## src/rtl/div_top_iter_if.sv

```systemverilog
`default_nettype none
// ============================================================================
// Module      : div_top_iter_if
// Description : Operand/result bundle for the iterative unsigned divider.
//               The master drives the operands a/b; the slave (divider)
//               returns quotient q, remainder r and valid.
// Revision    : 1.0 - initial release
// ============================================================================
interface div_top_iter_if #(
  parameter int WIDTH = 6
);
  logic [WIDTH-1:0] a;
  logic [WIDTH-1:0] b;
  logic [WIDTH-1:0] q;
  logic [WIDTH-1:0] r;
  logic             valid;

  modport master (
    output a,
    output b,
    input  q,
    input  r,
    input  valid
  );

  modport slave (
    input  a,
    input  b,
    output q,
    output r,
    output valid
  );
endinterface : div_top_iter_if
`default_nettype wire

```

## src/rtl/div_top_iter.sv

```systemverilog
`default_nettype none
// ============================================================================
// Module      : div_top_iter
// Description : Free-running restoring shift-subtract unsigned divider.
//               Recomputes q = a / b and r = a % b whenever the applied
//               operands differ from the last latched pair, one quotient
//               bit per clock, MSB first. Results are registered and held
//               between computations.
// Revision    : 1.0 - initial release
// ============================================================================
module div_top_iter #(
  parameter int WIDTH = 6
) (
  input  wire logic     clk,
  input  wire logic     rst_n,
  div_top_iter_if.slave div_if
);

  localparam int             CW         = $clog2(WIDTH + 1);
  localparam logic [CW-1:0]  C_CNT_LOAD = CW'(WIDTH);
  localparam logic [CW-1:0]  C_CNT_LAST = CW'(1);

  typedef enum logic [0:0] {
    IDLE = 1'b0,
    BUSY = 1'b1
  } state_t;

  state_t           r_state;
  state_t           w_state_next;

  logic [WIDTH-1:0] r_a_l;
  logic [WIDTH-1:0] r_b_l;
  logic [WIDTH-1:0] r_dvd;
  logic [WIDTH-1:0] r_quo;
  logic [WIDTH:0]   r_rem;
  logic [CW-1:0]    r_cnt;
  logic             r_force_start;
  logic [WIDTH-1:0] r_q;
  logic [WIDTH-1:0] r_r;
  logic             r_valid;

  logic             w_start;
  logic             w_finish;
  logic             w_ge;
  logic [WIDTH:0]   w_rem_shift;
  logic [WIDTH:0]   w_rem_next;
  logic [WIDTH-1:0] w_quo_next;

  // State register.
  always_ff @(posedge clk or negedge rst_n) begin
    if (!rst_n) begin
      r_state <= IDLE;
    end else begin
      r_state <= w_state_next;
    end
  end

  // Next-state logic: start on any operand change (or first cycle after
  // reset), finish when the last quotient bit is being produced.
  always_comb begin
    w_state_next = r_state;
    w_start      = 1'b0;
    w_finish     = 1'b0;
    case (r_state)
      IDLE: begin
        if (r_force_start || (div_if.a != r_a_l) || (div_if.b != r_b_l)) begin
          w_start      = 1'b1;
          w_state_next = BUSY;
        end
      end
      BUSY: begin
        if (r_cnt == C_CNT_LAST) begin
          w_finish     = 1'b1;
          w_state_next = IDLE;
        end
      end
      default: begin
        w_state_next = IDLE;
      end
    endcase
  end

  // One restoring-division step. The extra remainder bit keeps the
  // compare against b_l from ever overflowing; with b_l == 0 every step
  // subtracts nothing, giving q = all ones and r = a.
  always_comb begin
    w_rem_shift = {r_rem[WIDTH-1:0], r_dvd[WIDTH-1]};
    w_ge        = (w_rem_shift >= {1'b0, r_b_l});
    w_rem_next  = w_ge ? (w_rem_shift - {1'b0, r_b_l}) : w_rem_shift;
    w_quo_next  = {r_quo[WIDTH-2:0], w_ge};
  end

  // Operand latches, working registers and registered results.
  always_ff @(posedge clk or negedge rst_n) begin
    if (!rst_n) begin
      r_a_l         <= '0;
      r_b_l         <= '0;
      r_dvd         <= '0;
      r_quo         <= '0;
      r_rem         <= '0;
      r_cnt         <= '0;
      r_force_start <= 1'b1;
      r_q           <= '0;
      r_r           <= '0;
      r_valid       <= 1'b0;
    end else if (w_start) begin
      r_a_l         <= div_if.a;
      r_b_l         <= div_if.b;
      r_dvd         <= div_if.a;
      r_quo         <= '0;
      r_rem         <= '0;
      r_cnt         <= C_CNT_LOAD;
      r_force_start <= 1'b0;
      r_valid       <= 1'b0;
    end else if (r_state == BUSY) begin
      r_rem <= w_rem_next;
      r_quo <= w_quo_next;
      r_dvd <= {r_dvd[WIDTH-2:0], 1'b0};
      r_cnt <= r_cnt - C_CNT_LAST;
      if (w_finish) begin
        r_q     <= w_quo_next;
        r_r     <= w_rem_next[WIDTH-1:0];
        r_valid <= 1'b1;
      end
    end
  end

  assign div_if.q     = r_q;
  assign div_if.r     = r_r;
  assign div_if.valid = r_valid;

endmodule : div_top_iter
`default_nettype wire

```

## src/flat_wrapper.sv

```systemverilog
// flat-port wrapper written by rule: the top's interface ports become plain ports
module div_top_iter_flat 
#(
  parameter int WIDTH = 6
)
  (clk, rst_n, div_if_a, div_if_b, div_if_q, div_if_r, div_if_valid);
  div_top_iter_if #(.WIDTH(WIDTH)) div_if_i ();
  input  wire logic clk;
  input  wire logic rst_n;
  input wire logic [$bits(div_if_i.a)-1:0] div_if_a;
  input wire logic [$bits(div_if_i.b)-1:0] div_if_b;
  output wire logic [$bits(div_if_i.q)-1:0] div_if_q;
  output wire logic [$bits(div_if_i.r)-1:0] div_if_r;
  output wire logic [$bits(div_if_i.valid)-1:0] div_if_valid;
  assign div_if_i.a = div_if_a;
  assign div_if_i.b = div_if_b;
  assign div_if_q = div_if_i.q;
  assign div_if_r = div_if_i.r;
  assign div_if_valid = div_if_i.valid;
  div_top_iter #(.WIDTH(WIDTH)) u_core (.clk(clk), .rst_n(rst_n), .div_if(div_if_i));
endmodule
```

## config.mk

```make
export PLATFORM = asap7
export DESIGN_NAME = div_top_iter_flat
export DESIGN_NICKNAME = d
export VERILOG_FILES = /design/src/rtl/div_top_iter_if.sv /design/src/rtl/div_top_iter.sv /design/src/flat_wrapper.sv
export SDC_FILE = /design/constraint.sdc
export NUM_CORES = 1
export LEC_CHECK = 0
export ABC_AREA = 1
export BUFFER_PORTS_ARGS = -buffer_cell BUFx2_ASAP7_75t_R
export CORE_UTILIZATION = 45
export CORNER = WC
export DETAILED_ROUTE_END_ITERATION = 6
export GPL_TIMING_DRIVEN = 0
export PLACE_DENSITY = 0.64
export RECOVER_POWER = 100
export REMOVE_ABC_BUFFERS = 1
export SETUP_SLACK_MARGIN = 5.0
export SYNTH_ARGS = -nofsm -noshare
export SYNTH_HDL_FRONTEND = slang
export SYNTH_SLANG_ARGS = --single-unit
```

## constraint.sdc

```tcl
# times in ps, capacitances in fF
create_clock -name clk -period 600 [get_ports clk]
set_input_delay 120 -clock clk [delete_from_list [all_inputs] [get_ports clk]]
set_output_delay 120 -clock clk [all_outputs]
set_load 2 [all_outputs]
```

## asap7_excerpts/config.mk

```make
# Some lines of asap7/config.mk
# The design's config.mk overrides what is set with ?=.
export DONT_USE_CELLS          = *x1p*_ASAP7* *xp*_ASAP7*
export DONT_USE_CELLS          += SDF* ICG*
export IO_PLACER_H             ?= M4
export IO_PLACER_V             ?= M5
export MIN_ROUTING_LAYER       ?= M2
export MIN_CLK_ROUTING_LAYER   ?= M4
export MAX_ROUTING_LAYER       ?= M7
```

## asap7_excerpts/tech.lef

```lef
# Some lines of asap7/lef/asap7_tech_1x_201209.lef
LAYER M2
  TYPE ROUTING ;
  DIRECTION HORIZONTAL ;
  WIDTH 0.018 ;
  PITCH 0.045 0.036 ;
END M2
LAYER M3
  TYPE ROUTING ;
  DIRECTION VERTICAL ;
  PITCH 0.036 ;
  WIDTH 0.018 ;
END M3
LAYER M4
  TYPE ROUTING ;
  DIRECTION HORIZONTAL ;
  PITCH 0.048 ;
  WIDTH 0.024 ;
END M4
LAYER M5
  TYPE ROUTING ;
  DIRECTION VERTICAL ;
  PITCH 0.048 ;
  WIDTH 0.024 ;
END M5
LAYER M6
  TYPE ROUTING ;
  DIRECTION HORIZONTAL ;
  PITCH 0.064 ;
  WIDTH 0.032 ;
END M6
LAYER M7
  TYPE ROUTING ;
  DIRECTION VERTICAL ;
  PITCH 0.064 ;
  WIDTH 0.032 ;
  TYPE ROUTING ;
  DIRECTION VERTICAL ;
END M7
# Some lines of asap7/lef/asap7sc7p5t_28_R_1x_220121a.lef
SITE asap7sc7p5t
  CLASS CORE ;
  SIZE 0.054 BY 0.270 ;
END asap7sc7p5t
```

## asap7_excerpts/setRC.tcl

```tcl
# Some lines of asap7/setRC.tcl
# kohm/um and fF/um, for estimates until the routed wires are extracted.
set_layer_rc -layer M2 -resistance 4.62311E-02 -capacitance 1.84542E-01
set_layer_rc -layer M3 -resistance 3.63251E-02 -capacitance 1.53955E-01
set_layer_rc -layer M4 -resistance 2.03083E-02 -capacitance 1.89434E-01
set_layer_rc -layer M5 -resistance 1.93005E-02 -capacitance 1.71593E-01
set_layer_rc -layer M6 -resistance 1.18619E-02 -capacitance 1.76146E-01
set_layer_rc -layer M7 -resistance 1.25311E-02 -capacitance 1.47030E-01
set_wire_rc -signal -resistance 3.23151E-02 -capacitance 1.73323E-01
set_wire_rc -clock -resistance 5.13971E-02 -capacitance 1.44549E-01
```

## asap7_excerpts/cells.lib

```liberty
/* Parts of the Liberty data used for synthesis and timing (excerpt, values as in the source). It
   holds, for a selection of cell families, the type with the most instances after synthesis (run
   1). Some cells of the worst setup path after synthesis (run 1) are included. Some of that path's
   arcs have their delay table, in full. The other tables are samples, cut to their first index
   points. Units and nominal conditions, the same in each file, are given once. Other cells,
   attributes and tables are omitted. */
/* asap7/lib/NLDM/asap7sc7p5t_INVBUF_RVT_SS_nldm_220122.lib.gz */
library (asap7sc7p5t_INVBUF_RVT_SS_nldm_211120) {
  delay_model : table_lookup;
  capacitive_load_unit (1,ff);
  leakage_power_unit : "1pW";
  time_unit : "1ps";
  voltage_unit : "1V";
  nom_temperature : 100;
  nom_voltage : 0.63;
  operating_conditions (PVT_0P63V_100C) {
    process : 1;
    temperature : 100;
    voltage : 0.63;
  }
  lu_table_template (delay_template_7x7_x1) {
    variable_1 : input_net_transition;
    variable_2 : total_output_net_capacitance;
  }
  cell (INVx1_ASAP7_75t_R) {
    area : 0.04374;
    leakage_power () {
      value : 707.158;
    }
    pin (Y) {
      direction : output;
      function : "!A";
    }
    pin (A) {
      direction : input;
      capacitance : 0.578766;
    }
  }
  cell (INVx4_ASAP7_75t_R) {
    area : 0.08748;
    pin (Y) {
      direction : output;
      function : "!A";
      timing () {
        related_pin : "A";
        timing_sense : negative_unate;
        timing_type : combinational;
        cell_fall (delay_template_7x7_x1) {
          index_1 ("5, 10, 20, 40, 80, 160, 320");
          index_2 ("2.88, 5.76, 11.52, 23.04, 46.08, 92.16, 184.32");
          values ( \
            "7.70976, 11.2413, 18.2451, 32.2159, 60.1782, 116.112, 227.898", \
            "9.56496, 13.1347, 20.1504, 34.0861, 62.0793, 117.882, 229.699", \
            "12.7485, 16.8706, 24.0388, 38.1007, 66.0984, 121.776, 233.512", \
            "17.1784, 22.9865, 31.6428, 45.6489, 73.6816, 129.7, 241.129", \
            "23.169, 31.2518, 43.417, 60.9618, 89.1489, 144.35, 255.389", \
            "31.1597, 42.3885, 59.3723, 84.2743, 119.596, 175.844, 287.706", \
            "41.7039, 57.6585, 81.3109, 115.935, 165.69, 236.954, 350.07" \
          );
        }
      }
    }
    pin (A) {
      direction : input;
      capacitance : 2.17094;
    }
  }
}
/* asap7/lib/NLDM/asap7sc7p5t_SEQ_RVT_SS_nldm_220123.lib */
library (asap7sc7p5t_SEQ_RVT_SS_nldm_220123) {
  power_lut_template (passive_power_template_7x1) {
    variable_1 : input_transition_time;
  }
  cell (DFFASRHQNx1_ASAP7_75t_R) {
    area : 0.37908;
    leakage_power () {
      value : 4004.39;
    }
    pin (QN) {
      direction : output;
      function : "IQN";
    }
    pin (CLK) {
      direction : input;
      capacitance : 0.433982;
      internal_power () {
        when : "(!D * !RESETN * !SETN * !QN)";
        rise_power (passive_power_template_7x1) {
          index_1 ("5, 10");
          values ( \
            "0.212268, 0.210696" \
          );
        }
      }
    }
    pin (D) {
      direction : input;
      capacitance : 0.527811;
    }
    pin (RESETN) {
      direction : input;
      capacitance : 0.704025;
    }
    pin (SETN) {
      direction : input;
      capacitance : 1.02641;
    }
    ff (IQN,IQNN) {
      clear : "!SETN";
      clocked_on : "CLK";
      next_state : "!D";
      preset : "!RESETN";
    }
  }
}
/* asap7/lib/NLDM/asap7sc7p5t_SIMPLE_RVT_SS_nldm_211120.lib.gz */
library (asap7sc7p5t_SIMPLE_RVT_SS_nldm_211120) {
  lu_table_template (delay_template_7x7_x1) {
    variable_1 : input_net_transition;
    variable_2 : total_output_net_capacitance;
  }
  power_lut_template (power_template_7x7_x1) {
    variable_1 : input_transition_time;
    variable_2 : total_output_net_capacitance;
  }
  cell (NAND2x1_ASAP7_75t_R) {
    area : 0.08748;
    leakage_power () {
      value : 1019.9;
    }
    pin (Y) {
      direction : output;
      function : "(!A) + (!B)";
      internal_power () {
        related_pin : "B";
        rise_power (power_template_7x7_x1) {
          index_1 ("5, 10, 20");
          index_2 ("0.72, 1.44");
          values ( \
            "0.154834, 0.159677", \
            "0.148475, 0.154539", \
            "0.143537, 0.146808" \
          );
        }
      }
    }
    pin (A) {
      direction : input;
      capacitance : 0.924899;
    }
    pin (B) {
      direction : input;
      capacitance : 0.924444;
    }
  }
  cell (NOR2x1_ASAP7_75t_R) {
    area : 0.08748;
    leakage_power () {
      value : 1352.53;
    }
    pin (Y) {
      direction : output;
      function : "(!A * !B)";
      timing () {
        related_pin : "B";
        timing_sense : negative_unate;
        timing_type : combinational;
        cell_rise (delay_template_7x7_x1) {
          index_1 ("5, 10, 20, 40, 80, 160, 320");
          index_2 ("0.72, 1.44, 2.88, 5.76, 11.52, 23.04, 46.08");
          values ( \
            "12.1889, 16.9342, 26.1668, 44.5129, 81.1016, 154.208, 300.317", \
            "13.4956, 18.2622, 27.5688, 45.9378, 82.7083, 155.675, 301.895", \
            "16.5138, 21.2471, 30.6211, 48.9933, 85.4895, 158.619, 304.702", \
            "20.4932, 26.8619, 36.9603, 55.316, 91.9271, 164.929, 310.919", \
            "25.4163, 33.7926, 47.462, 68.3238, 104.858, 177.894, 323.032", \
            "30.898, 42.3245, 60.5409, 88.2329, 130.883, 203.894, 349.498", \
            "36.5327, 51.5052, 75.9461, 112.316, 169.817, 256.109, 400.973" \
          );
        }
      }
    }
    pin (A) {
      direction : input;
      capacitance : 0.940205;
    }
    pin (B) {
      direction : input;
      capacitance : 0.955654;
    }
  }
}
```

After elaboration in Yosys (flattened, before gate mapping)
Cells that the tools add are included.

Flip-flop bits (word level): 47. Bits of input ports: 14. Output and inout port bits: 13. Logic and storage cells: 43.

Add/subtract/negate cells: 2. Magnitude comparators: 1. Equality and inequality tests: 3. Mux-type cells: 18. Bitwise logic cells: 2. Reduce and logical (&&, ||, !) cells: 6.

Operator list (count): $mux W6 (5); $ne A6 B6 Y1 (2); $mux W5 (2); $mux W1 (8); $ge A7 B6 Y1 (1); $mux W3 (2); $sub A6 B6 Y6 (1); $reduce_bool A2 Y1 (2); $eq A3 B1 Y1 const B (1); $reduce_and A3 Y1 (1); $sub A3 B1 Y3 const B (1); $logic_or A1 B1 Y1 (2); $not A1 Y1 (2); $pmux W1 S2 (1); $reduce_and A2 Y1 (1).

Depth between registers and ports, before layout
Gate-level depths: netlist (run 1).

Word-level depth: 7. Gate-level depth with buffers: 10. Mapped depth without buffers: 9.

Least setup slack after synthesis (run 1)
Ideal clock, no wire load.

Path type: reg2reg. Start: reg u_core.r_b_l[3]. End: reg u_core.r_a_l[4]. Library setup time: 33.8 ps. Arrival: 410.0 ps. Required time: 566.2 ps. Path slack: 156.2 ps. Cell stages (with the launch flop): 10. Path buffers: 1. Clock period less this slack: 443.8 ps. Cells stage by stage: DFFASRHQNx1 > XOR2x2 > NAND2x1 > NOR2x1 > NAND2x2 > OAI21x1 > INVx4 > BUFx12f > NOR2x1 > AO21x2.

Cells in the longest elaborated chain, start to end: 4.

RTL lines: start, declared (RTL line div_top_iter.sv:32) `logic [WIDTH-1:0] r_b_l;`; start signal, assigned (RTL line div_top_iter.sv:108) `r_b_l <= div_if.b;`; $ne A6 B6 Y1 (RTL line div_top_iter.sv:66) `if (r_force_start || (div_if.a != r_a_l) || (div_if.b != r_b_l)) begin`; $logic_or A1 B1 Y1 (RTL line div_top_iter.sv:66); $mux W1 (RTL line div_top_iter.sv:66); $mux W1 (RTL line div_top_iter.sv:64) `case (r_state)`; end signal, assigned (RTL line div_top_iter.sv:107) `r_a_l <= div_if.a;`; end, declared (RTL line div_top_iter.sv:31) `logic [WIDTH-1:0] r_a_l;`.

No other way between the ends. A chain may end at the register's enable or synchronous reset.

Final worst setup path (run 1)
Start: reg u_core.r_b_l[2]. End: reg u_core.r_dvd[2].

Cells in the longest elaborated chain, start to end: 5. Elaborated cells on any way between the ends: 6. Those cells by class: eq/ne (1); mux (3); reduce/logical (2).

RTL lines: $ne A6 B6 Y1 * (RTL line div_top_iter.sv:66); $logic_or A1 B1 Y1 * (RTL line div_top_iter.sv:66); $mux W1 * (RTL line div_top_iter.sv:66); $mux W1 * (RTL line div_top_iter.sv:64); $mux W6 / $reduce_bool A2 Y1 (equally long branches); end signal, assigned (RTL line div_top_iter.sv:109) `r_dvd <= div_if.a;`; end signal, assigned (RTL line div_top_iter.sv:118) `r_dvd <= {r_dvd[WIDTH-2:0], 1'b0};`; end, declared (RTL line div_top_iter.sv:33) `logic [WIDTH-1:0] r_dvd;`.

Mark *: on every way between the ends. The rest lies on a longest branch, timed or not.

Cells and area after synthesis (run 1), for the excerpt's cell types
Instances and area: DFFASRHQNx1 (count 47, total area 17.817 µm²); NAND2x1 (count 35, total area 3.062 µm²); INVx1 (count 34, total area 1.487 µm²); NOR2x1 (count 31, total area 2.712 µm²); INVx4 (count 1, total area 0.087 µm²); types not in the excerpt (29) (count 137, total area 16.825 µm²); all cells (count 285, total area 41.990 µm²).

Worst setup path after synthesis (run 1), arc by arc
Ideal clock, no wire load.

Path type: reg2reg. Launch clock arrival: 0.0 ps.

Arc by arc: DFFASRHQNx1 (timing arc CLK->QN, edges rise->fall, slew at the input 0.0 ps, load 4.14 fF, cell delay 111.1 ps); XOR2x2 (timing arc A->Y, edges fall->rise, slew at the input 71.9 ps, load 0.92 fF, cell delay 63.6 ps); NAND2x1 (timing arc A->Y, edges rise->fall, slew at the input 17.7 ps, load 0.95 fF, cell delay 15.2 ps); NOR2x1 (timing arc B->Y, edges fall->rise, slew at the input 17.6 ps, load 1.79 fF, cell delay 22.8 ps); NAND2x2 (timing arc A->Y, edges rise->fall, slew at the input 33.2 ps, load 2.98 fF, cell delay 21.0 ps); OAI21x1 (timing arc A1->Y, edges fall->rise, slew at the input 22.2 ps, load 8.06 fF, cell delay 67.1 ps); INVx4 (timing arc A->Y, edges rise->fall, slew at the input 123.6 ps, load 4.25 fF, cell delay 32.2 ps); BUFx12f (timing arc A->Y, edges fall->fall, slew at the input 36.3 ps, load 10.72 fF, cell delay 37.7 ps); NOR2x1 (timing arc B->Y, edges fall->rise, slew at the input 17.7 ps, load 0.53 fF, cell delay 14.5 ps); AO21x2 (timing arc B->Y, edges rise->rise, slew at the input 21.1 ps, load 0.53 fF, cell delay 24.8 ps).

Arrival: 410.0 ps. Required time: 566.2 ps. Path slack: 156.2 ps.

==> impl_metrics.tcl, run 1 <==
set metrics [dict create \
    status "finished clean" \
    p_leak_nw 386 \
    start_util_pct 46.2 \
    path_buf_inv 1 \
    insertion_delay_ps 90 \
    place_congestion 0.518 \
    syn_area_um2 42.0 \
    ys_ff_latch 47 \
    io_pins 27 \
    cp_common_cell "NAND2x1" \
    setup_viol 0 \
    layout-drive-gt1-share_pct 23.6 \
    synth_flop_cell "DFFASRHQNx1" \
    drt-pass1-iter-count 3 \
    port-buffer-count 26 \
    post-route-period-util_pct 91.6 \
    fmax_mhz 1820 \
    numCtsBuffers 5 \
    drc_errors 0 \
    die_w_um 11.7 \
    critical_path_arrival_ps 610 \
    area_growth_pct 13.6 \
    cp_max_fo 21 \
    htreeDepth 2 \
    cts.sink_count 47 \
    setup.worst_path.class "flip-flop to flip-flop" \
    fp.coreArea_um2 90.8 \
    async_flop_share_pct 100 \
    ys_types 34 \
    finalSetupTns_ps 0 \
    start_kind "flip-flop" \
    grt_first_pass_wirelength_um 1160 \
    cts_resized 0 \
    final_max_slew_viol_count 0 \
    rows 35 \
    cts_root_buf "BUFx2" \
    grt-ovfl-total 0 \
    power_density_mw_per_mm2 10200 \
    cp.required_ps 661 \
    die_y_um 11.7 \
    antennaDiodeCount 0 \
    hold_slack_ps 24.8 \
    mostFrequentLayoutCells "DFFASRHQNx1 (47), TIEHIx1 (47), NAND2x1 (38)" \
    drt-total-wl_um 707 \
    slowest_stage "DFFASRHQNx1" \
    grt_max_degree 22 \
    syn_area_per_cell_um2 0.147 \
    seq_area_frac_synth_pct 42.4 \
    layout.nets 374 \
    cts_tree "built" \
    path_cells "XOR2x1 -> NAND2x1 -> NOR2x1 -> NAND2x2 -> OAI21x1 -> INVx4 -> NAND2x1 -> NAND3x1" \
    irDropWorstVdd_mv 2.99 \
    min_period_ps 550 \
    ant_nets 0 \
    yosysWarnings 1 \
    hold_class "primary input to async pin" \
    path_delay_family "flip-flops" \
    die-area_um2 136 \
    rsz0062_at_grt "no" \
    cts_buffer_depth 2 \
    slew-limit-headroom_pct 49.7 \
    cts.clk_slew.worst_paths_ps 79 \
    grt_pass1_vias 2383 \
    max_stage_delay_ps 163 \
    num_vias 2552 \
    drt_iter0_markers 56 \
    hpwlAfterDp_um 550 \
    fin_skew_ps 11.4 \
    cp-end-kind "flip-flop" \
    final_hold_viol_count 0 \
    grt_usage_pct 6.61 \
    worst_pin_slew_ps 161 \
    fillers 496 \
    drt-wirelength-per-cell_um 1.64 \
    synthCells 285 \
    via_per_inst 5.93 \
    r2r_slack_ps 50 \
    maxCapViolCount 0 \
]
==> report_power, final <==
| part | internal (W) | switching, W | total [W] |
|---|---|---|---|
| Clock | 0.0000101 | 0.0000275 | 0.0000376 |
| Combinational | 0.000134 | 0.000151 | 0.000285 |
| Sequential | 0.000126 | 0.0000376 | 0.000163 |
| Total | 0.000269 | 0.000216 | 0.000486 |
==> final cells by class <==
class / count / area (µm²) / area share (%)
Clock buffer: 5 / 0.365 / 0.764
Clock inverter: 3 / 0.554 / 1.16
Inverter: 37 / 1.68 / 3.51
Multi-Input combinational cell: 189 / 20.8 / 43.7
Sequential cell: 47 / 17.8 / 37.3
Tap cell: 70 / 2.04 / 4.28
Tie cell: 47 / 2.06 / 4.31
Timing Repair Buffer: 32 / 2.38 / 4.98
==> cells in the mapped netlist (2+ instances only) <==
cell type,instances,area (µm²)
OR3x1,2,0.175
AOI22x1,6,0.875
OR4x1,2,0.204
AND4x1,2,0.204
OAI21x1,28,3.27
AND2x2,5,0.437
NAND3x1,2,0.321
XOR2x1,5,0.875
XNOR2x2,5,0.802
NOR2x1,31,2.71
XOR2x2,10,1.60
AO21x1,8,0.700
NAND2x1,35,3.06
OR2x2,3,0.262
OAI22x1,6,0.875
BUFx6f,3,0.437
DFFASRHQNx1,47,17.8
BUFx2,4,0.292
AOI21x1,11,1.28
INVx2,2,0.117
BUFx12f,2,0.525
NAND2x2,5,0.729
OA21x2,11,1.12
INVx1,34,1.49
OA22x2,2,0.292
AO21x2,3,0.306
BUFx3,2,0.175
AND3x1,3,0.262
==> cells by family (layout without fill, tap and decap cells) <==
family / after synthesis / in the layout / share of synthesized area, %
adders and majority gates: 1 / 1 / 0.486
xor gates and xnor gates: 20 / 20 / 7.81
and+or+nand+nor: 92 / 92 / 20.7
other: 1 / 47 / 0.104
DFF: 47 / 47 / 42.4
buffers and inverters: 48 / 77 / 7.43
AOI/OAI and AO/OA: 76 / 76 / 21.1
==> path summary, 6_finish.rpt <==
path                                    start                 end  cells past startpoint
max                           u_core.r_b_l[2]     u_core.r_dvd[2]                      8
min                                     rst_n     u_core.r_dvd[5]                      1
max reg2reg                   u_core.r_b_l[2]     u_core.r_dvd[2]                      8
min reg2reg                u_core.div_if.r[0]  u_core.div_if.r[0]                      1
max in group asynchronous               rst_n     u_core.r_quo[3]                      3
min in group clk                  div_if_a[1]     u_core.r_dvd[1]                      3
==> sequential cells by signal, summed over array words and instances (netlist names) <==
name and cells:
u_core.r_cnt 3, u_core.div_if.valid 1, u_core.r_state 1, u_core.r_b_l 6
u_core.div_if.q 6, u_core.r_force_start 1, u_core.r_dvd 6, u_core.r_rem 6
u_core.div_if.r 6, u_core.r_quo 5, u_core.r_a_l 6
==> worst reg2reg max path, stage by stage (launching register included) <==
cell and delay [ps]:
DFFASRHQNx1 163, XOR2x1 64, NAND2x1 30, NOR2x1 26
NAND2x2 29, OAI21x1 61, INVx4 73, NAND2x1 45
NAND3x1 33
==> layer usage <==
layer | track usage [%] | wire, µm | vias to the layer above
M1 | - | - | 1004
M2 | 15.5 | 295 | 1445
M3 | 13.3 | 354 | 82
M4 | 1.63 | 33 | 21
M5 | 1.87 | 24 | 0
M6 | 0 | 0 | 0
M7 | 0 | 0 | -
==> repair_timing <==
item	4_1_cts	5_1_grt
endpoints found under the setup margin	7	0
setup buffers	1	0
hold buffers	0	0
==> metrics by stage <==
stage	power, W	util (%)	setup WS [ps]	cell area (µm²)	std cells
2_1_floorplan	0.000412	-	-13.6	42.6	320
3_3_place_gp	0.000451	51.2	-119	46.5	416
3_5_place_dp	0.000457	52.2	-27.6	47.4	421
4_1_cts	0.000494	53.3	55.6	48.4	430
5_1_grt	0.000508	52.5	30.0	47.7	430
6_report	0.000486	52.5	50.4	47.7	430
Note: power is estimated with default switching activity, not from simulation.
==> run 2, diff against run 1 <==
--- a/config.mk
+++ b/config.mk
@@ -5,7 +5,6 @@
 export SDC_FILE = /design/constraint.sdc
 export NUM_CORES = 1
 export LEC_CHECK = 0
-export ABC_AREA = 1
 export BUFFER_PORTS_ARGS = -buffer_cell BUFx2_ASAP7_75t_R
 export CORE_UTILIZATION = 45
 export CORNER = WC
==> run 2 against run 1 <==
Compared with the run above: global-route usage about the same; first-iteration DRC count down 7.1%; die area shrank 6.5%; fmax decreased by 1.2%; wire length decreased by 11%; final area down 7.5%; utilization fell by 0.44 points; synthesized cell count down 14%; count of clock-buffer cells in the layout did not move; clock power shrank 5.6%; hold slack worse by 12 ps; critical endpoint is now u_core.r_state; largest power group unchanged; highest routed layer unchanged.
==> impl_metrics.tcl, run 2 <==
set metrics [dict create \
    path_delay_family "simple AND/OR/NAND/NOR gates" \
    start_util_pct 45.6 \
    fp.coreArea_um2 84.8 \
    regArea_um2 17.8 \
    final_hold_viol_count 0 \
    io_pins 27 \
    synthSimpleGateAreaFrac_pct 15.8 \
    start_kind "flip-flop" \
    antennaDiodeCount 0 \
    post-route-period-util_pct 92.7 \
    hpwlAfterDp_um 470 \
    drt_iter0_markers 52 \
    total_power_w 0.000452 \
    hold_class "primary input to async pin" \
    rsz0062_at_grt "no" \
    synth_compound_area_share_pct 21.8 \
    cp-end-kind "flip-flop" \
    rows 34 \
    min_period_ps 556 \
    dp.cells 377 \
    r2r-start "u_core.r_b_l[3]" \
    fin_util_pct 52.1 \
    cts_tree "built" \
    port-buffer-count 26 \
    synth_top_area_share_pct 46.0 \
    cts.sink_count 47 \
    synth_commonest_cells "DFFASRHQNx1 (47), INVx1 (28), NAND2x1 (19), NOR2x1 (13)" \
    syn_area_per_cell_um2 0.157 \
    grt-ovfl-total 0 \
    path_cells "OA22x2 -> OA211x2 -> AND4x1 -> AND5x2 -> NAND2x1 -> AND2x2" \
    insertion_delay_ps 88 \
    setup_viol 0 \
    synth_flop_cell "DFFASRHQNx1" \
    drt-wirelength-per-cell_um 1.64 \
    crit_start "u_core.r_b_l[3]" \
    hold_buffers 0 \
    worst_pin_slew_ps 235 \
    synthXorXnorAreaFrac_pct 8.29 \
    cts_buffer_depth 2 \
    p_leak_nw 364 \
    place_ws_ps -45.6 \
    cts.clk_slew.worst_paths_ps 74 \
    drt-total-wl_um 632 \
    mostFrequentLayoutCells "DFFASRHQNx1 (47), TIEHIx1 (47), BUFx2 (35)" \
    ys_types 41 \
    synth_comb_area_leader "compound AO/OA/AOI/OAI gates" \
    multi_input_area_um2 18.2 \
    status "finished clean" \
    grt_pass1_vias 2263 \
    maxCapViolCount 0 \
    die_y_um 11.3 \
    async_flop_share_pct 100 \
    power_density_mw_per_mm2 10200 \
    syn_area_um2 38.7 \
    cts_root_buf "BUFx2" \
    fillers 449 \
    drt-pass1-iter-count 4 \
    seq_area_frac_synth_pct 46.0 \
    cp_max_fo 12 \
    grt_usage_pct 6.57 \
    post_synth_fa_ha_maj_area_fraction_pct 1.21 \
    layout.nets 332 \
    slew-limit-headroom_pct 26.5 \
    numCtsBuffers 5 \
    synthCells 246 \
    setup.worst_path.class "flip-flop to flip-flop" \
    irDropWorstVdd_mv 2.40 \
    synthTopCellsByArea "DFFASRHQNx1 (46%), XOR2x2 (4.6%), NAND2x1 (4.3%), XNOR2x2 (3.7%), AO21x2 (3.2%)" \
    slowest_stage "DFFASRHQNx1" \
    critical_path_arrival_ps 618 \
    grt_max_degree 25 \
    fmax_mhz 1800 \
    yosysWarnings 1 \
    final_max_slew_viol_count 0 \
    die-area_um2 127 \
    area_growth_pct 14.1 \
    max_stage_delay_ps 157 \
    drc_errors 0 \
    synth_most_common_cell "DFFASRHQNx1" \
    htreeDepth 2 \
    cp.required_ps 662 \
    fin_skew_ps 9.61 \
    path_buf_inv 0 \
    grt_first_pass_wirelength_um 1060 \
    via_per_inst 6.20 \
    fin_ws_ps 43.7 \
    layout-drive-gt1-share_pct 35.8 \
    die_w_um 11.3 \
    num_vias 2394 \
    ant_nets 0 \
    fin_cells 386 \
    ys_ff_latch 47 \
    synth_top_area_cell "DFFASRHQNx1" \
    place_congestion 0.538 \
]
==> run 2: path summary, 6_finish.rpt <==
kind | to | slack, ps | depth (start not counted)
worst max register to register | u_core.r_state | 44 | 6
min in group clk | u_core.r_b_l[0] | 58 | 2
worst max-delay path | u_core.r_state | 44 | 6
worst min-delay path | u_core.r_a_l[2] | 13 | 1
worst min register to register | u_core.r_dvd[5] | 73 | 1
max in group asynchronous | u_core.r_rem[2] | 308 | 4
==> run 2: logic make-up (layout without fill, tap and decap cells) <==
logic type | after synthesis | after routing
xor gates and xnor gates | 20 | 20
adders and majority gates | 3 | 3
other | 1 | 47
AOI/OAI and AO/OA | 70 | 70
and+or+nand+nor | 64 | 64
DFF | 47 | 47
buffers and inverters | 41 | 67
==> run 2: timing repair <==
action | in CTS | in global routing
endpoints found under the setup margin | 21 | 0
setup buffers | 1 | 0
resized for setup | 1 | 0
==> run 2: worst reg2reg max path, stage by stage (launching register included) <==
cell	delay, ps
DFFASRHQNx1	157
OA22x2	56
OA211x2	53
AND4x1	30
AND5x2	55
NAND2x1	113
AND2x2	67
==> run 2: metal layers <==
metal / vias up / global-route usage (%) / wire (µm)
M6: 0 / 0 / 0
M7: - / 0 / 0
M2: 1365 / 15.2 / 266
M1: 921 / - / -
M4: 14 / 2.45 / 47
M5: 0 / 1.47 / 13
M3: 94 / 13.1 / 306
==> run 2: power breakdown <==
part	total, W	internal, W	switching (W)
Sequential	0.000164	0.000127	0.0000371
Clock	0.0000355	0.00000939	0.0000261
Combinational	0.000253	0.000146	0.000107
==> run 2: stage by stage <==
stage	TNS, ps	hold WS [ps]	area, µm²
global route	0	7.31	44.2
floorplan	0	77.2	39.4
global placement	-322	81.4	43.3
finish	0	13.1	44.2
CTS	0	13.8	44.5
detailed placement	-347	81.6	43.8
==> run 2: layout make-up <==
| type | instances | area share (%) |
|---|---|---|
| Inverter | 29 | 2.91 |
| Tie cell | 47 | 4.66 |
| Multi-Input combinational cell | 157 | 41.2 |
| Clock buffer | 5 | 0.825 |
| Timing Repair Buffer | 30 | 4.95 |
| Tap cell | 68 | 4.49 |
| Clock inverter | 3 | 0.660 |
| Sequential cell | 47 | 40.3 |
==> run 3, diff against run 2 <==
--- a/config.mk
+++ b/config.mk
@@ -10,7 +10,7 @@
 export CORNER = WC
 export DETAILED_ROUTE_END_ITERATION = 6
 export GPL_TIMING_DRIVEN = 0
-export PLACE_DENSITY = 0.64
+export PLACE_DENSITY = 0.66
 export RECOVER_POWER = 100
 export REMOVE_ABC_BUFFERS = 1
 export SETUP_SLACK_MARGIN = 5.0
==> constraint.sdc (replaced) <==
# times in ps, capacitances in fF
create_clock -name clk -period 480 [get_ports clk]
set_input_delay 96 -clock clk [delete_from_list [all_inputs] [get_ports clk]]
set_output_delay 96 -clock clk [all_outputs]
set_load 2 [all_outputs]
==> run 3 against run 2 <==
Compared with the run above: the run now ends with setup timing unresolved; register-to-register slack got worse by 51 ps; worst setup slack got worse by 51 ps; global-route usage increased by 0.55 points; sequential share of layout area decreased by 2.8 points; combinational power increased by 41%; fmax increased by 14%; critical path depth increased by 3; clock power increased by 41%; utilization increased by 3.9 points; final area increased by 7.6%; flip-flop and latch count unchanged.
==> impl_metrics.tcl, run 3 (synthesized netlist as in run 2, its figures left out) <==
set metrics [dict create \
    setup.worst_path.class "flip-flop to flip-flop" \
    grt_pass1_vias 2461 \
    fin_util_pct 56.0 \
    port-buffer-count 26 \
    grt_usage_pct 7.13 \
    mostFrequentLayoutCells "BUFx2 (50), DFFASRHQNx1 (47), TIEHIx1 (47)" \
    dp.cells 376 \
    start_util_pct 45.6 \
    fin_area_um2 47.5 \
    ant_nets 0 \
    layout_commonest_cell "BUFx2" \
    grt-ovfl-total 0 \
    drt-total-wl_um 697 \
    numCtsBuffers 5 \
    cts_tree "built" \
    fin_cells 416 \
    cts.sink_count 47 \
    grt_first_pass_wirelength_um 1150 \
    setup_viol 8 \
    p_leak_nw 435 \
    cp_max_fo 3 \
    post-route-period-util_pct 102 \
    start_kind "flip-flop" \
    place_ws_ps -166 \
    cp.required_ps 530 \
    drt-pass1-iter-count 3 \
    slew-limit-headroom_pct 25.6 \
    fin_ws_ps -7.25 \
    wl_m2_um 277 \
    grt_max_degree 20 \
    fp.coreArea_um2 84.8 \
    status "finished, violations left" \
    maxCapViolCount 0 \
    area_growth_pct 22.8 \
    die_y_um 11.3 \
    postPlaceCellArea_um2 43.7 \
    fillers 457 \
    wl_m3_um 346 \
    r2r_slack_ps -7 \
    cp-end-kind "flip-flop" \
    cts.clk_slew.worst_paths_ps 66 \
    rows 34 \
    wl_m4_um 59 \
    final_hold_viol_count 0 \
    htreeDepth 2 \
    hold_buffers 0 \
    power_density_mw_per_mm2 12700 \
    fmax_mhz 2050 \
    irDropWorstVdd_mv 3.14 \
    cts_buffer_depth 2 \
    drt_iter0_markers 72 \
    antennaDiodeCount 0 \
    regToRegEndpoint "u_core.r_rem[4]" \
    insertion_delay_ps 83 \
    hpwlAfterDp_um 462 \
    cts_root_buf "BUFx2" \
    violations "setup timing" \
    die_w_um 11.3 \
    via_per_inst 6.13 \
    critical_path_arrival_ps 537 \
    drc_errors 0 \
    worst_pin_slew_ps 238 \
    rsz0062_at_grt "yes" \
    layout.nets 362 \
    fin_skew_ps 8.51 \
    min_period_ps 487 \
    place_congestion 0.538 \
    io_pins 27 \
    die-area_um2 127 \
    hold_class "primary input to async pin" \
    final_max_slew_viol_count 0 \
    drt-wirelength-per-cell_um 1.68 \
    layout-drive-gt1-share_pct 42.2 \
    num_vias 2550 \
    ff2ff_path_depth 9 \
    r2r-start "u_core.r_b_l[0]" \
]
run 3: worst max path at each step:
stage                         start  depth (start not counted)  slack [ps]                  to
finish              u_core.r_b_l[0]                          9          -7     u_core.r_rem[4]
global route        u_core.r_b_l[0]                          9         -26     u_core.r_rem[4]
CTS                 u_core.r_b_l[0]                          9          -9     u_core.r_rem[4]
detailed placement   u_core.r_state                          3        -166  u_core.div_if.r[0]
floorplan            u_core.r_state                          3         -76  u_core.div_if.q[1]
global placement     u_core.r_state                          3        -162  u_core.div_if.r[2]
run 3: worst max-delay path: stages (launching register included):
cell         delay [ps]
DFFASRHQNx1         120
INVx1                27
AND2x2               37
FAx1                 29
MAJx2                51
MAJx2                40
XNOR2x2              42
AND2x2               29
XNOR2x2              56
OAI22x1              21
run 3: through the flow:
step / hold slack (ps) / power, W / TNS [ps]
after CTS: 6.47 / 0.000602 / -28.5
after global placement: 81.0 / 0.000522 / -3830
after detailed placement: 81.9 / 0.000527 / -3974
after global routing: -1.07 / 0.000629 / -380
after floorplan: 53.2 / 0.000481 / -1029
final: 3.23 / 0.000604 / -33.8
run 3: cell type report:
type	count	area [µm²]	share of cell area [%]
Multi-Input combinational cell	161	18.9	39.9
Sequential cell	47	17.8	37.5
Timing Repair Buffer	56	4.59	9.67
Tie cell	47	2.06	4.33
Tap cell	68	1.98	4.17
Inverter	29	1.30	2.73
Clock buffer	7	0.744	1.57
Clock inverter	1	0.0729	0.153
run 3: routing by layer:
layer  part of all wire [%]  vias to the layer above  GRT usage, %
M1                        -                      985             -
M2                       40                     1447          16.4
M3                       50                      102          14.5
M4                      8.5                       16          2.32
M5                      1.9                        0          1.64
M6                        0                        0             0
M7                        0                        -             0
run 3: report_power, final:
part	leakage (nW)	switching [W]	internal (W)
sequential	116	0.0000390	0.000158
combinational	306	0.000152	0.000204
clock	13.3	0.0000285	0.0000215
total	435	0.000219	0.000384
run 3: timing repair:
action / in CTS / in global routing
hold endpoints to repair: 0 / 0
pin swaps: 13 / 22
resized for setup: 8 / 6
gates cloned: 4 / 0
setup buffers: 23 / 6
setup endpoints to repair: 44 / 37
